--- config.mk ---
export PLATFORM = ihp-sg13g2
export DESIGN_NAME = dl_skid_buf
export DESIGN_NICKNAME = d
export VERILOG_FILES = /design/src/rtl/dl_pkg.sv /design/src/rtl/dl_skid_buf.sv
export SDC_FILE = /design/constraint.sdc
export NUM_CORES = 1
export LEC_CHECK = 0
export BUFFER_PORTS_ARGS = -buffer_cell sg13g2_buf_2
export CAP_MARGIN = 20
export CORE_UTILIZATION = 56
export DETAILED_ROUTE_END_ITERATION = 10
export GPL_ROUTABILITY_DRIVEN = 0
export PLACE_DENSITY = 0.82
export SLEW_MARGIN = 30
export SYNTH_ARGS = -nofsm -noshare
export SYNTH_HDL_FRONTEND = slang
export SYNTH_SLANG_ARGS = --single-unit
--- constraint.sdc ---
create_clock -name clk -period 1.2 [get_ports clk]
set_clock_uncertainty 0.05 [all_clocks]
set_input_delay 0 -clock clk [delete_from_list [all_inputs] [get_ports clk]]
set_output_delay 0 -clock clk [all_outputs]
set_load 0.005 [all_outputs]
--- src/rtl/dl_pkg.sv ---
// dl_pkg: shared types for the dl skid buffer
package dl_pkg;
  typedef enum logic [1:0] {
    EMPTY = 2'd0,
    ONE   = 2'd1,
    FULL  = 2'd2
  } dl_skid_state_t;
endpackage

--- src/rtl/dl_skid_buf.sv ---
// dl_skid_buf: two-entry ready/valid skid buffer with registered in_ready and flush
module dl_skid_buf
  import dl_pkg::*;
#(
  parameter int                  NUM_BITS = 32,
  parameter logic [NUM_BITS-1:0] RST_VAL  = '0
) (
  input  logic                clk,
  input  logic                rst_n,
  input  logic                flush,
  input  logic                in_valid,
  output logic                in_ready,
  input  logic [NUM_BITS-1:0] in_data,
  output logic                out_valid,
  input  logic                out_ready,
  output logic [NUM_BITS-1:0] out_data,
  output logic [1:0]          count
);
  dl_skid_state_t state, state_nxt;
  logic [NUM_BITS-1:0] main_q, skid_q, main_nxt;
  logic in_fire, out_fire, clear, state_en, main_en, skid_en;
  assign in_ready  = state != FULL;
  assign out_valid = state != EMPTY;
  assign out_data  = main_q;
  assign count     = state;
  assign in_fire   = in_valid & in_ready;
  assign out_fire  = out_valid & out_ready;
  assign clear     = !rst_n | flush;
  always_comb begin
    state_nxt = state == EMPTY ? (in_fire ? ONE : EMPTY) :
                state == FULL  ? (out_fire ? ONE : FULL) :
                in_fire & !out_fire ? FULL :
                !in_fire & out_fire ? EMPTY : ONE;
    state_en  = state_nxt != state;
    main_en   = state == FULL ? out_fire : state == EMPTY ? in_fire : in_fire & out_fire;
    main_nxt  = state == FULL ? skid_q : in_data;
    skid_en   = state == ONE & in_fire & !out_fire;
  end
  always_ff @(posedge clk)
    if (clear) state <= EMPTY;
    else if (state_en) state <= state_nxt;
  always_ff @(posedge clk)
    if (clear) main_q <= RST_VAL;
    else if (main_en) main_q <= main_nxt;
  always_ff @(posedge clk)
    if (clear) skid_q <= RST_VAL;
    else if (skid_en) skid_q <= in_data;
endmodule

--- ihp-sg13g2_excerpts/config.mk ---
# From ihp-sg13g2/config.mk (excerpt)
# A value set with ?= is a default, which the design's own settings replace.
export DONT_USE_CELLS += \
sg13g2_lgcp_1 \
sg13g2_sighold \
sg13g2_slgcp_1 \
sg13g2_dfrbp_2
export IO_PLACER_V ?= Metal2
export IO_PLACER_H ?= Metal3
export CORE_MARGIN ?= 17.5
export PLACE_DENSITY ?= 0.65
export MIN_ROUTING_LAYER    ?= Metal2
export MAX_ROUTING_LAYER    ?= Metal5
--- ihp-sg13g2_excerpts/tech.lef ---
# From ihp-sg13g2/lef/sg13g2_tech.lef (excerpt)
LAYER Metal2
  TYPE ROUTING ;
  DIRECTION VERTICAL ;
  PITCH 0.48 ;
  WIDTH 0.20 ;
END Metal2
LAYER Metal3
  TYPE ROUTING ;
  DIRECTION HORIZONTAL ;
  PITCH 0.42 ;
  WIDTH 0.20 ;
END Metal3
LAYER Metal4
  TYPE ROUTING ;
  DIRECTION VERTICAL ;
  PITCH 0.48 ;
  WIDTH 0.20 ;
END Metal4
LAYER Metal5
  TYPE ROUTING ;
  DIRECTION HORIZONTAL ;
  PITCH 0.42 ;
  WIDTH 0.20 ;
END Metal5
# From ihp-sg13g2/lef/sg13g2_stdcell.lef (excerpt)
SITE CoreSite
  CLASS CORE ;
  SIZE 0.48 BY 3.78 ;
END CoreSite
--- ihp-sg13g2_excerpts/setRC.tcl ---
# From ihp-sg13g2/setRC.tcl (excerpt)
# Resistance in kohm and capacitance in pF, per um of wire. Final timing uses extracted values instead.
set_layer_rc -layer Metal2 -resistance 2.53519E-03 -capacitance 1.69121E-04
set_layer_rc -layer Metal3 -resistance 1.54329E-03 -capacitance 1.82832E-04
set_layer_rc -layer Metal4 -resistance 6.31424E-04 -capacitance 1.66454E-04
set_layer_rc -layer Metal5 -resistance 6.84051E-04 -capacitance 8.57431E-05
set_wire_rc -signal -resistance 2.07259E-03 -capacitance 1.73072E-04
set_wire_rc -clock -resistance 2.48603E-03 -capacitance 1.44812E-04
--- ihp-sg13g2_excerpts/cells.lib ---
/* Parts of the Liberty data used for synthesis and timing (excerpt, values as in the source). It
   holds, for a selection of cell families, the type with the most total area after synthesis of run
   1. It also covers part of the worst setup path after layout of run 1. Delay tables are given for
   some arcs of that path, cut to the rows and columns near its slews and loads. Of an arc's
   conditions, only those that set its delay on the path are kept. Other cells, attributes and
   tables are omitted. */
/* ihp-sg13g2/lib/sg13g2_stdcell_typ_1p20V_25C.lib */
library (sg13g2_stdcell_typ_1p20V_25C) {
  delay_model : table_lookup;
  capacitive_load_unit (1,pf);
  leakage_power_unit : "1pW";
  time_unit : "1ns";
  voltage_unit : "1V";
  nom_temperature : 25;
  nom_voltage : 1.2;
  operating_conditions (sg13g2_stdcell_typ_1p20V_25C) {
    process : 1;
    temperature : 25;
    voltage : 1.2;
  }
  lu_table_template (TIMING_DELAY_7x7ds1) {
    variable_1 : input_net_transition;
    variable_2 : total_output_net_capacitance;
  }
  cell (sg13g2_a221oi_1) {
    area : 14.5152;
    cell_leakage_power : 157.856;
    pin (Y) {
      direction : "output";
      function : "!((A1*A2)+(B1*B2)+C1)";
      timing () {
        related_pin : "A2";
        timing_sense : negative_unate;
        timing_type : combinational;
        when : "(A1 * B1 * !B2 * !C1)";
        cell_rise (TIMING_DELAY_7x7ds1) {
          index_1 ("0.0186, 0.0966");
          index_2 ("0.001, 0.0234, 0.039");
          values ( \
            "0.118621, 0.318279, 0.455509", \
            "0.148888, 0.349803, 0.48724" \
          );
        }
      }
    }
    pin (A1) {
      direction : "input";
      capacitance : 0.00296655;
    }
    pin (A2) {
      direction : "input";
      capacitance : 0.00300247;
    }
    pin (B1) {
      direction : "input";
      capacitance : 0.00292453;
    }
    pin (B2) {
      direction : "input";
      capacitance : 0.00302059;
    }
    pin (C1) {
      direction : "input";
      capacitance : 0.0028559;
    }
  }
  cell (sg13g2_buf_2) {
    area : 9.072;
    pin (X) {
      direction : "output";
      function : "A";
      timing () {
        related_pin : "A";
        timing_sense : positive_unate;
        timing_type : combinational;
        cell_rise (TIMING_DELAY_7x7ds1) {
          index_1 ("0.0186, 0.0966, 0.174");
          index_2 ("0.001, 0.0468, 0.078");
          values ( \
            "0.0560683, 0.126202, 0.169967", \
            "0.0935084, 0.164723, 0.20844", \
            "0.117733, 0.190429, 0.234213" \
          );
        }
      }
    }
    pin (A) {
      direction : "input";
      capacitance : 0.00261926;
    }
  }
  cell (sg13g2_dfrbpq_1) {
    area : 48.9888;
    cell_leakage_power : 510.516;
    pin (Q) {
      direction : "output";
      function : "IQ";
      timing () {
        related_pin : "CLK";
        timing_sense : non_unate;
        timing_type : rising_edge;
        cell_rise (TIMING_DELAY_7x7ds1) {
          index_1 ("0.0186, 0.0966");
          index_2 ("0.0234, 0.039, 0.0648");
          values ( \
            "0.221556, 0.264872, 0.336742", \
            "0.259702, 0.303134, 0.374646" \
          );
        }
      }
    }
    pin (CLK) {
      direction : "input";
      capacitance : 0.00276968;
    }
    pin (D) {
      direction : "input";
      capacitance : 0.00141962;
    }
    pin (RESET_B) {
      direction : "input";
      capacitance : 0.00508666;
    }
    ff (IQ,IQN) {
      clear : "RESET_B'";
      clocked_on : "CLK";
      next_state : "D";
    }
  }
  cell (sg13g2_inv_1) {
    area : 5.4432;
    cell_leakage_power : 63.0032;
    pin (Y) {
      direction : "output";
      function : "!(A)";
    }
    pin (A) {
      direction : "input";
      capacitance : 0.00286745;
    }
  }
  cell (sg13g2_mux2_1) {
    area : 18.144;
    cell_leakage_power : 246.339;
    pin (X) {
      direction : "output";
      function : "(!S*A0)+(S*A1)";
      timing () {
        related_pin : "S";
        timing_sense : negative_unate;
        timing_type : combinational;
        when : "(A0 * !A1)";
        cell_fall (TIMING_DELAY_7x7ds1) {
          index_1 ("0.0966, 0.174");
          index_2 ("0.001, 0.0234");
          values ( \
            "0.171992, 0.237997", \
            "0.193266, 0.259153" \
          );
        }
      }
    }
    pin (A0) {
      direction : "input";
      capacitance : 0.00278055;
    }
    pin (A1) {
      direction : "input";
      capacitance : 0.00288461;
    }
    pin (S) {
      direction : "input";
      capacitance : 0.00505031;
    }
  }
  cell (sg13g2_nand2b_2) {
    area : 14.5152;
    pin (Y) {
      direction : "output";
      function : "!(!A_N*B)";
      timing () {
        related_pin : "A_N";
        timing_sense : positive_unate;
        timing_type : combinational;
        cell_rise (TIMING_DELAY_7x7ds1) {
          index_1 ("0.0966, 0.174, 0.3294");
          index_2 ("0.001, 0.0468");
          values ( \
            "0.107314, 0.176272", \
            "0.133942, 0.204032", \
            "0.172589, 0.24539" \
          );
        }
      }
    }
    pin (A_N) {
      direction : "input";
      capacitance : 0.00219968;
    }
    pin (B) {
      direction : "input";
      capacitance : 0.00561566;
    }
  }
  cell (sg13g2_nand3_1) {
    area : 9.072;
    cell_leakage_power : 87.1848;
    pin (Y) {
      direction : "output";
      function : "!(A*B*C)";
    }
    pin (A) {
      direction : "input";
      capacitance : 0.00287977;
    }
    pin (B) {
      direction : "input";
      capacitance : 0.00300949;
    }
    pin (C) {
      direction : "input";
      capacitance : 0.00297917;
    }
  }
}
The excerpt's cells in the synthesized netlist of run 1.
Instances and area: dfrbpq_1 (count 66, area of all instances 3233.3 um^2); mux2_1 (count 33, area of all instances 598.8 um^2); a221oi_1 (count 32, area of all instances 464.5 um^2); inv_1 (count 66, area of all instances 359.3 um^2); nand3_1 (count 32, area of all instances 290.3 um^2); buf_2 (count 1, area of all instances 9.1 um^2); types not in the excerpt (13) (count 147, area of all instances 1300.9 um^2); all cells (count 377, area of all instances 6256.1 um^2).

Cell delays on the worst setup path of the routed design of run 1. With extracted wires. A load is pins plus wire; the timer also models wire resistance, so a delay can differ from the table's value at that load.

Path kind: register to register. Clock arrival at the launching flip-flop: 0.3239 ns.

Arcs: dfrbpq_1 (pins CLK->Q, transitions rise->rise, wire delay to the input 0.0000 ns, input slew 0.0320 ns, fanout 7, output load 0.0299 pF, arc delay 0.2458 ns); nand2b_2 (pins A_N->Y, transitions rise->rise, wire delay to the input 0.0004 ns, input slew 0.1267 ns, fanout 6, output load 0.0265 pF, arc delay 0.1562 ns); buf_2 (pins A->X, transitions rise->rise, wire delay to the input 0.0002 ns, input slew 0.0705 ns, fanout 7, output load 0.0561 pF, arc delay 0.1641 ns); mux2_1 (pins S->X, transitions rise->fall, wire delay to the input 0.0008 ns, input slew 0.1210 ns, fanout 1, output load 0.0052 pF, arc delay 0.1911 ns); a221oi_1 (pins A2->Y, transitions fall->rise, wire delay to the input 0.0000 ns, input slew 0.0403 ns, fanout 1, output load 0.0057 pF, arc delay 0.1690 ns).

Data arrival time: 1.2516 ns. Required time: 1.3242 ns. Slack: 0.0726 ns.

==> results of run 1 <==
power breakdown:
group	switching, W	internal [W]
clock network	0.000647	0.00104
registers	0.0000228	0.00305
logic	0.000252	0.000230
sequential cells by signal (all words and copies together) (netlist names):
name and count:
out_data 32, skid_q 32, count 2
final cells by class:
cell class                      count  area, um2
Inverter                           66        359
Clock inverter                     14       76.2
Sequential cell                    66       3240
Clock buffer                       17        392
Tie cell                           66        479
Multi-Input combinational cell    208       2320
Fill cell                         410       2150
Timing Repair Buffer              164       1710
cell families after synthesis:
logic type	after synthesis
other	1
and+or+nand+nor	76
muxes	33
AOI/OAI and AO/OA	99
DFF	66
buffers and inverters	102
worst register-to-register path: stages, from the launching register on:
cell and delay, ns:
sg13g2_dfrbpq_1 0.25, sg13g2_nand2b_2 0.16, sg13g2_buf_2 0.16, sg13g2_mux2_1 0.19, sg13g2_a221oi_1 0.17
Yosys cell counts:
cell type	count
sg13g2_o21ai_1	32
sg13g2_nor4_1	1
sg13g2_buf_4	5
sg13g2_nand3_1	32
sg13g2_buf_1	27
sg13g2_nor2b_1	3
sg13g2_a21o_1	1
sg13g2_mux2_1	33
sg13g2_buf_8	3
sg13g2_nor2_1	33
sg13g2_nand2_2	1
sg13g2_a221oi_1	32
sg13g2_and2_1	1
sg13g2_tiehi	1
sg13g2_buf_2	1
sg13g2_nand2b_1	5
sg13g2_dfrbpq_1	66
sg13g2_inv_1	66
sg13g2_a21oi_1	34
through the flow:
| step | total power (W) | TNS (ns) |
|---|---|---|
| floorplan | 0.00333 | 0 |
| global placement | 0.00348 | 0 |
| detailed placement | 0.00349 | -0.0228 |
| CTS | 0.00524 | 0 |
| global route | 0.00542 | -0.00592 |
| finish | 0.00524 | 0 |
layer usage:
metal,GRT usage,vias to the layer above
Metal1,-,1707
Metal2,0.297,1560
Metal3,0.138,162
Metal4,0.00142,4
Metal5,0,-
placed cells by master (no fill, tap or decap), types with 33 or more instances in the layout:
cell and instances:
sg13g2_buf_2 83, sg13g2_inv_1 80, sg13g2_tiehi 66, sg13g2_dfrbpq_1 65, sg13g2_buf_1 39, sg13g2_dlygate4sd3_1 38
sg13g2_a21oi_1 34, sg13g2_nor2_1 33, sg13g2_mux2_1 33
worst paths after layout:
path / slack [ns] / cells past startpoint / start / end
worst max-delay path: 0.07 / 4 / count[0]$_SDFFE_PP0P_ / out_data[23]$_SDFFE_PP0P_
worst min-delay path: 0.02 / 4 / flush / skid_q[21]$_SDFFE_PP0P_
worst max register to register: 0.07 / 4 / count[0]$_SDFFE_PP0P_ / out_data[23]$_SDFFE_PP0P_
worst min register to register: 0.26 / 2 / skid_q[2]$_SDFFE_PP0P_ / skid_q[2]$_SDFFE_PP0P_
repair_timing:
| item | 4_1_cts | 5_1_grt |
|---|---|---|
| endpoints found under the setup margin | 2 | 58 |
| endpoints found under the hold margin | 66 | 4 |
| resized for setup | 2 | 9 |
| hold buffers | 37 | 1 |
==> load_flow_metrics.sql, run 1 <==
INSERT INTO impl_metrics (metric_group, metric, value, unit) VALUES
('outcome', 'run_status', 'complete, but fails checks', ''),
('outcome', 'violated_checks', 'max-fanout violations', ''),
('die', 'pin_count', '73', ''),
('timing', 'worst-slew-pin-transition', '0.189', 'ns'),
('power', 'peakVddDrop', '4640', 'uV'),
('grt', 'grt_start_max_net_pins', '17', ''),
('min_path', 'hold_path_class', 'in2reg', ''),
('critical_path', 'critPathLaunchType', 'flip-flop', ''),
('placed_design', 'port_buffers', '72', ''),
('logic_synthesis', 'post_synth_mux_area_share', '0.0957', ''),
('die', 'well_taps', '0', ''),
('critical_path', 'max_stage_delay', '0.25', 'ns'),
('drt', 'dr_wl_metal3', '5.38', 'mm'),
('clock_tree', 'clk-insertion-delay-late', '0.33', 'ns'),
('clock_tree', 'h_tree_levels', '4', ''),
('critical_path', 'crit_family', 'flip-flops', ''),
('flow_run', 'number_of_maximum_capacitance_constraint_violations', '0', ''),
('drt', 'tritonroute_pass_1_iters', '4', ''),
('clock_tree', 'cts_root_buffer', 'sg13g2_buf_4', ''),
('drt', 'drc_errors', '0', ''),
('die', 'floorplan.die_area', '19800', 'um2'),
('logic_synthesis', 'number_of_synthesized_register_bits', '66', ''),
('drt', 'wl_metal2', '8.00', 'mm'),
('critical_path', 'crit_path_end_kind', 'flip-flop', ''),
('logic_synthesis', 'synthesis.area_per_instance', '16.6', 'um2'),
('timing', 'worst_hold_slack', '0.0237', 'ns'),
('grt', 'via_count_of_the_first_global_routing_pass', '3429', ''),
('critical_path', 'cp_slowest_cell', 'sg13g2_dfrbpq_1', ''),
('timing', 'drv_fanout', '1', ''),
('drt', 'route.detailed.vias_per_inst', '5.71', ''),
('finish', 'finish.net_count', '626', ''),
('logic_synthesis', 'compound_cell_area_share_of_the_yosys_netlist', '0.172', ''),
('logic_synthesis', 'synth_comb_area_leader', 'compound AO/OA/AOI/OAI gates', ''),
('die', 'site_row_count', '27', ''),
('clock_tree', 'cts.clk_slew.worst_paths', '0.03', 'ns'),
('drt', 'routed_wl', '14.3', 'mm'),
('grt', 'grt_overflow', '0', ''),
('power', 'p_leak', '200', 'nW'),
('die', 'fp.dieH', '141', 'um'),
('grt', 'antenna_found_initial', '0', ''),
('timing', 'min_period_over_period', '0.939', ''),
('drt', 'wl_per_cell', '23.8', 'um'),
('timing', 'layout_min_cycle_time', '1.13', 'ns'),
('clock_tree', 'postCtsSetupBuffers', '0', ''),
('timing', 'slew_viol_final', '0', ''),
('placed_design', 'numPlacedInstances', '532', ''),
('logic_synthesis', 'synth_simple_gate_area_frac', '0.101', ''),
('timing', 'maxSlewHeadroom', '0.924', ''),
('drt', 'initialDrtViolationCount', '353', ''),
('placed_design', 'dpl-instance-area', '7460', 'um2'),
('logic_synthesis', 'post-synth-top-area-cell', 'sg13g2_dfrbpq_1', ''),
('logic_synthesis', 'synth.cell_area', '6260', 'um2'),
('timing', 'setup_viol', '0', ''),
('clock_tree', 'cts_tree', 'done', ''),
('die', 'initial_utilization', '0.583', ''),
('die', 'floorplan.die.width', '141', 'um'),
('finish', 'drive_gt1_frac', '0.181', ''),
('logic_synthesis', 'synthXorXnorAreaFrac', '0', ''),
('critical_path', 'critical_path.cell_chain', 'nand2b_2 -> buf_2 -> mux2_1 -> a221oi_1', ''),
('clock_tree', 'cts_buf_count', '17', ''),
('placed_design', 'detailedPlacementHpwl', '10.0', 'mm'),
('finish', 'antenna_cells_inserted', '0', ''),
('drt', 'postRouteAntennaNets', '0', ''),
('die', 'core_area', '10700', 'um2'),
('logic_synthesis', 'ys_seq_area_frac', '0.517', ''),
('placed_design', 'detailedPlace.worstSlack', '-0.0228', 'ns'),
('power', 'pwr_density_cell', '611', 'nW/um2'),
('timing', 'timing.fmax', '0.887', 'GHz'),
('finish', 'final_core_util', '0.799', ''),
('finish', 'synthToLayoutAreaGrowth', '37.1', '%'),
('logic_synthesis', 'post_synth_inst_count', '377', '');
Power figures use the tool's default switching activity.
==> run 2, diff against run 1 <==
- CORE_MARGIN: unset -> 20
- MAX_ROUTING_LAYER: unset -> Metal4
==> load_flow_metrics.sql, run 2 (synthesized netlist as in run 1, its figures left out) <==
INSERT INTO impl_metrics (metric_group, metric, value, unit) VALUES
('clock_tree', 'cts.clk_slew.worst_paths', '0.03', 'ns'),
('die', 'site_row_count', '27', ''),
('grt', 'grt_overflow', '0', ''),
('grt', 'antenna_found_initial', '0', ''),
('placed_design', 'detailedPlacementHpwl', '10.2', 'mm'),
('timing', 'slew_viol_final', '0', ''),
('finish', 'final-seq-area', '3240', 'um2'),
('power', 'p_leak', '196', 'nW'),
('finish', 'footprint_of_the_multi_input_gates', '2320', 'um2'),
('clock_tree', 'cts_root_buffer', 'sg13g2_buf_4', ''),
('critical_path', 'critical_path.cell_chain', 'mux2_2 -> a21o_1 -> buf_8 -> buf_1 -> a221oi_1', ''),
('grt', 'via_count_of_the_first_global_routing_pass', '3438', ''),
('finish', 'finish.net_count', '631', ''),
('grt', 'grt_start_max_net_pins', '17', ''),
('critical_path', 'worstRegToRegCells', '5', ''),
('timing', 'layout_min_cycle_time', '1.16', 'ns'),
('drt', 'route.detailed.vias_per_inst', '5.65', ''),
('finish', 'final_area', '8610', 'um2'),
('die', 'well_taps', '0', ''),
('clock_tree', 'h_tree_levels', '4', ''),
('drt', 'postRouteAntennaNets', '0', ''),
('critical_path', 'crit-reg2reg-launch', 'count[1]$_SDFFE_PP0P_', ''),
('timing', 'hold_viol', '0', ''),
('timing', 'timing.fmax', '0.866', 'GHz'),
('drt', 'vias', '3425', ''),
('clock_tree', 'cts_num_sinks', '66', ''),
('drt', 'initialDrtViolationCount', '260', ''),
('die', 'floorplan.die_area', '21200', 'um2'),
('finish', 'final_common_cell', 'sg13g2_buf_2', ''),
('grt', 'global_route_wire_length_before_repair', '23.4', 'mm'),
('timing', 'setup_viol', '0', ''),
('critical_path', 'crit_path_buffers_inverters', '2', ''),
('placed_design', 'port_buffers', '72', ''),
('drt', 'tritonroute_pass_1_iters', '4', ''),
('critical_path', 'critical_path_cell_count', '5', ''),
('clock_tree', 'cts_buf_count', '17', ''),
('timing', 'worst-slew-pin-transition', '0.244', 'ns'),
('critical_path', 'reg2reg_slack', '0.04', 'ns'),
('timing', 'maxSlewHeadroom', '0.903', ''),
('timing', 'drv_fanout', '1', ''),
('die', 'floorplan.die.width', '146', 'um'),
('critical_path', 'cp_slowest_cell', 'sg13g2_dfrbpq_2', ''),
('critical_path', 'timing_worst_setup_path_type', 'reg2reg', ''),
('critical_path', 'timing.critical_path.arrival', '1.27', 'ns'),
('finish', 'antenna_cells_inserted', '0', ''),
('critical_path', 'cp_data_required_time', '1.32', 'ns'),
('die', 'pin_count', '73', ''),
('critical_path', 'critPathLaunchType', 'flip-flop', ''),
('critical_path', 'worstReg2RegEnd', 'out_data[29]$_SDFFE_PP0P_', ''),
('finish', 'synthToLayoutAreaGrowth', '37.7', '%'),
('critical_path', 'crit_path_end_kind', 'flip-flop', ''),
('outcome', 'violated_checks', 'max-fanout violations', ''),
('min_path', 'hold_path_class', 'in2reg', ''),
('drt', 'routed_wl', '14.9', 'mm'),
('grt', 'track_usage', '0.134', ''),
('outcome', 'run_status', 'complete, but fails checks', ''),
('placed_design', 'numPlacedInstances', '534', ''),
('critical_path', 'crit_end', 'out_data[29]$_SDFFE_PP0P_', ''),
('power', 'pwr_density_cell', '611', 'nW/um2'),
('finish', 'drive_gt1_frac', '0.178', ''),
('finish', 'n_fill_cell', '417', ''),
('critical_path', 'cp_max_fo', '8', ''),
('die', 'fp.dieH', '146', 'um'),
('placed_design', 'dpl-instance-area', '7480', 'um2'),
('clock_tree', 'clk-insertion-delay-late', '0.33', 'ns'),
('drt', 'drc_errors', '0', ''),
('min_path', 'hold_start', 'flush', ''),
('drt', 'wl_per_cell', '24.5', 'um'),
('critical_path', 'max_stage_delay', '0.20', 'ns'),
('die', 'core_area', '10700', 'um2'),
('timing', 'rsz0062_at_grt', 'no', ''),
('timing', 'min_period_over_period', '0.963', ''),
('clock_tree', 'cts_tree', 'done', ''),
('critical_path', 'critical_path.startpoint', 'count[1]$_SDFFE_PP0P_', ''),
('clock_tree', 'cts-root-to-sink-buffers', '2', ''),
('die', 'initial_utilization', '0.583', ''),
('timing', 'fin_setup_tns', '0', 'ns'),
('power', 'peakVddDrop', '4790', 'uV'),
('finish', 'post_layout_nonfiller_instances', '606', ''),
('critical_path', 'crit_family', 'compound AO/OA/AOI/OAI gates', ''),
('finish', 'layout_common_cells', '81 x sg13g2_buf_2, 80 x sg13g2_inv_1, 66 x sg13g2_tiehi, 65 x sg13g2_dfrbpq_1, 46 x sg13g2_buf_1', ''),
('flow_run', 'number_of_maximum_capacitance_constraint_violations', '0', '');
-- run 2: cell count changes in the layout (fill, tap and decap cells not counted) --
cell,change
sg13g2_buf_1,+7
sg13g2_buf_2,-2
sg13g2_a21o_1,+1
sg13g2_a21o_2,-1
sg13g2_buf_8,+1
sg13g2_dlygate4sd3_1,-1
sg13g2_mux2_1,-1
sg13g2_mux2_2,+1
-- run 2: cell type report --
class	instances	share of cell area
multi-input cells	208	0.269
repair buffers	169	0.204
clock buffers	17	0.0455
clock inverters	14	0.00885
tie cells	66	0.0556
flip-flops and latches	66	0.376
inverters	66	0.0417
-- run 2: timing repair --
item | in CTS | in global routing
setup buffers | 3 | 1
endpoints found under the hold margin | 66 | 0
pin swaps | 0 | 1
setup endpoints to repair | 3 | 49
hold buffers | 37 | 0
resized for setup | 0 | 7
-- run 2: power by group --
group | total [W] | switching, W | internal (W)
Combinational | 0.000493 | 0.000259 | 0.000234
Clock | 0.00170 | 0.000661 | 0.00104
Sequential | 0.00307 | 0.0000203 | 0.00305
-- run 2: worst register-to-register path: stages, from the launching register on --
cell             delay [ns]
sg13g2_dfrbpq_2        0.20
sg13g2_mux2_2          0.20
sg13g2_a21o_1          0.16
sg13g2_buf_8           0.10
sg13g2_buf_1           0.10
sg13g2_a221oi_1        0.19
-- run 2: worst min path at each step --
| stage | end | slack, ns | cells after the start |
|---|---|---|---|
| 2_1_floorplan | count[1]$_SDFFE_PP0P_ | 0.01 | 1 |
| 3_3_place_gp | count[1]$_SDFFE_PP0P_ | 0.12 | 2 |
| 3_5_place_dp | skid_q[11]$_SDFFE_PP0P_ | 0.14 | 3 |
| 4_1_cts | skid_q[24]$_SDFFE_PP0P_ | 0.006 | 4 |
| 5_1_grt | skid_q[25]$_SDFFE_PP0P_ | 0.03 | 4 |
| 6_report | skid_q[25]$_SDFFE_PP0P_ | 0.03 | 4 |
-- run 2: stage by stage --
step	setup WS [ns]	total power [W]	hold slack (ns)	util
3_3_place_gp	0.105	0.00348	0.121	0.697
3_5_place_dp	0.00844	0.00349	0.136	0.697
2_1_floorplan	0.190	0.00333	0.0107	-
4_1_cts	0.00981	0.00525	0.00602	0.800
6_report	0.0449	0.00527	0.0264	0.803
5_1_grt	0.00228	0.00542	0.0319	0.803
-- run 2: routing by layer --
metal | track usage | wire [um] | vias to the layer above | part of all wire
Metal5 | - | 0 | - | 0
Metal4 | 0.00498 | 855 | 0 | 0.057
Metal3 | 0.120 | 5240 | 157 | 0.35
Metal2 | 0.283 | 8780 | 1550 | 0.59
Metal1 | - | - | 1718 | -
==> run 3, diff against run 2 <==
- CORE_UTILIZATION: 56 -> 57
- CTS_BUF_LIST: unset -> sg13g2_buf_8
- PLACE_DENSITY: 0.82 -> 0.84
- clock period: 1.2 -> 1.3 ns (I/O delays scaled with it)
==> load_flow_metrics.sql, run 3 (synthesized netlist as in run 1, its figures left out) <==
INSERT INTO impl_metrics (metric_group, metric, value, unit) VALUES
('die', 'floorplan.die.width', '145', 'um'),
('timing', 'drv_fanout', '1', ''),
('timing', 'fin_setup_tns', '0', 'ns'),
('clock_tree', 'cts_buf_count', '17', ''),
('drt', 'routed_wl', '14.4', 'mm'),
('clock_tree', 'cts_tree', 'done', ''),
('critical_path', 'critical_path.cell_chain', 'nand2b_1 -> buf_1 -> mux2_1 -> a221oi_1', ''),
('clock_tree', 'cts_num_sinks', '66', ''),
('power', 'peakVddDrop', '7700', 'uV'),
('drt', 'route.detailed.vias_per_inst', '5.73', ''),
('critical_path', 'timing.critical_path.arrival', '1.26', 'ns'),
('timing', 'min_period_over_period', '0.964', ''),
('die', 'fp.dieH', '145', 'um'),
('critical_path', 'crit_path_buffers_inverters', '1', ''),
('timing', 'maxSlewHeadroom', '0.862', ''),
('power', 'p_leak', '196', 'nW'),
('finish', 'synthToLayoutAreaGrowth', '36.4', '%'),
('finish', 'antenna_cells_inserted', '0', ''),
('clock_tree', 'cts_root_buffer', 'sg13g2_buf_8', ''),
('clock_tree', 'h_tree_levels', '4', ''),
('die', 'site_row_count', '27', ''),
('finish', 'layout_common_cells', '80 x sg13g2_inv_1, 76 x sg13g2_buf_2, 66 x sg13g2_dfrbpq_1, 66 x sg13g2_tiehi, 44 x sg13g2_buf_1', ''),
('drt', 'postRouteAntennaNets', '0', ''),
('clock_tree', 'cts.clk_slew.worst_paths', '0.03', 'ns'),
('timing', 'hold_viol', '0', ''),
('placed_design', 'detailedPlace.worstSlack', '0.0980', 'ns'),
('critical_path', 'cp_max_fo', '8', ''),
('finish', 'final_common_cell', 'sg13g2_inv_1', ''),
('outcome', 'violated_checks', 'max-fanout violations', ''),
('min_path', 'hold_path_class', 'in2reg', ''),
('die', 'pin_count', '73', ''),
('die', 'floorplan.die_area', '21000', 'um2'),
('critical_path', 'crit_family', 'buffers and inverters', ''),
('power', 'pwr_density_cell', '570', 'nW/um2'),
('finish', 'finish.net_count', '623', ''),
('clock_tree', 'clk-insertion-delay-late', '0.22', 'ns'),
('die', 'well_taps', '0', ''),
('grt', 'via_count_of_the_first_global_routing_pass', '3452', ''),
('drt', 'initialDrtViolationCount', '291', ''),
('drt', 'tritonroute_pass_1_iters', '5', ''),
('grt', 'track_usage', '0.134', ''),
('placed_design', 'detailedPlacementHpwl', '10.3', 'mm'),
('critical_path', 'timing_worst_setup_path_type', 'reg2reg', ''),
('grt', 'grt_overflow', '0', ''),
('finish', 'drive_gt1_frac', '0.169', ''),
('timing', 'setup_viol', '0', ''),
('clock_tree', 'cts-root-to-sink-buffers', '2', ''),
('drt', 'drc_errors', '0', ''),
('die', 'core_area', '10600', 'um2'),
('timing', 'rsz0062_at_grt', 'no', ''),
('critical_path', 'cp_data_required_time', '1.31', 'ns'),
('grt', 'antenna_found_initial', '0', ''),
('finish', 'final_core_util', '0.803', ''),
('critical_path', 'max_stage_delay', '0.25', 'ns'),
('timing', 'slew_viol_final', '0', ''),
('die', 'initial_utilization', '0.588', ''),
('placed_design', 'port_buffers', '72', ''),
('critical_path', 'cp_slowest_cell', 'sg13g2_buf_1', ''),
('outcome', 'run_status', 'complete, but fails checks', ''),
('critical_path', 'crit_path_end_kind', 'flip-flop', ''),
('timing', 'worst-slew-pin-transition', '0.347', 'ns'),
('timing', 'timing.fmax', '0.798', 'GHz'),
('drt', 'vias', '3424', ''),
('timing', 'worst_hold_slack', '0.0239', 'ns'),
('critical_path', 'critPathLaunchType', 'flip-flop', ''),
('drt', 'wl_per_cell', '24.1', 'um'),
('grt', 'grt_start_max_net_pins', '17', ''),
('flow_run', 'number_of_maximum_capacitance_constraint_violations', '0', ''),
('grt', 'global_route_wire_length_before_repair', '22.9', 'mm'),
('timing', 'finalWorstSetupSlack', '0.0467', 'ns'),
('timing', 'layout_min_cycle_time', '1.25', 'ns');
## run 3: where the power goes
| part | switching [W] | internal (W) |
|---|---|---|
| Combinational | 0.000234 | 0.000208 |
| Clock | 0.000599 | 0.000982 |
| Sequential | 0.0000217 | 0.00282 |
## run 3: per-layer routing
layer | wire length, um | vias to the layer above | global-route usage
Metal4 | 854 | 0 | 0.000878
Metal5 | 0 | - | -
Metal1 | - | 1705 | -
Metal3 | 5520 | 165 | 0.127
Metal2 | 8060 | 1554 | 0.277
## run 3: area by class of cell
| cell class | count | area (um2) |
|---|---|---|
| clock inverter | 14 | 76.2 |
| fill | 405 | 2100 |
| clock buffer | 17 | 401 |
| multi-input combinational | 208 | 2310 |
| timing repair buffer | 161 | 1680 |
| tie | 66 | 479 |
| inverter | 66 | 359 |
| sequential | 66 | 3230 |
## run 3: worst paths after layout
| kind | startpoint | cells past startpoint | endpoint | slack [ns] |
|---|---|---|---|---|
| setup / recovery | count[0]$_SDFFE_PP0P_ | 4 | out_data[0]$_SDFFE_PP0P_ | 0.05 |
| hold / removal | rst_n | 3 | out_data[0]$_SDFFE_PP0P_ | 0.02 |
| setup reg to reg | count[0]$_SDFFE_PP0P_ | 4 | out_data[0]$_SDFFE_PP0P_ | 0.05 |
| hold reg to reg | skid_q[12]$_SDFFE_PP0P_ | 2 | skid_q[12]$_SDFFE_PP0P_ | 0.26 |
## run 3: tightest hold or removal path: cells and delay by family
family                 cells  cell delay [ns]
buffers and inverters      1             0.06
and+or+nand+nor            1             0.11
AOI/OAI and AO/OA          1             0.08
## run 3: stage by stage
step                      total power (W)  instances  cell area [um2]
final                             0.00487        598             8530
after floorplan                   0.00307        442             6730
after detailed placement          0.00323        532             7480
after global routing              0.00500        598             8530
after CTS                         0.00486        598             8530
after global placement            0.00322        532             7480
## run 3: what timing repair did
item	in CTS	in global routing
hold buffers	35	0
endpoints found under the setup margin	0	6
hold endpoints to repair	36	0
setup buffers	0	0
gates resized for setup	0	1
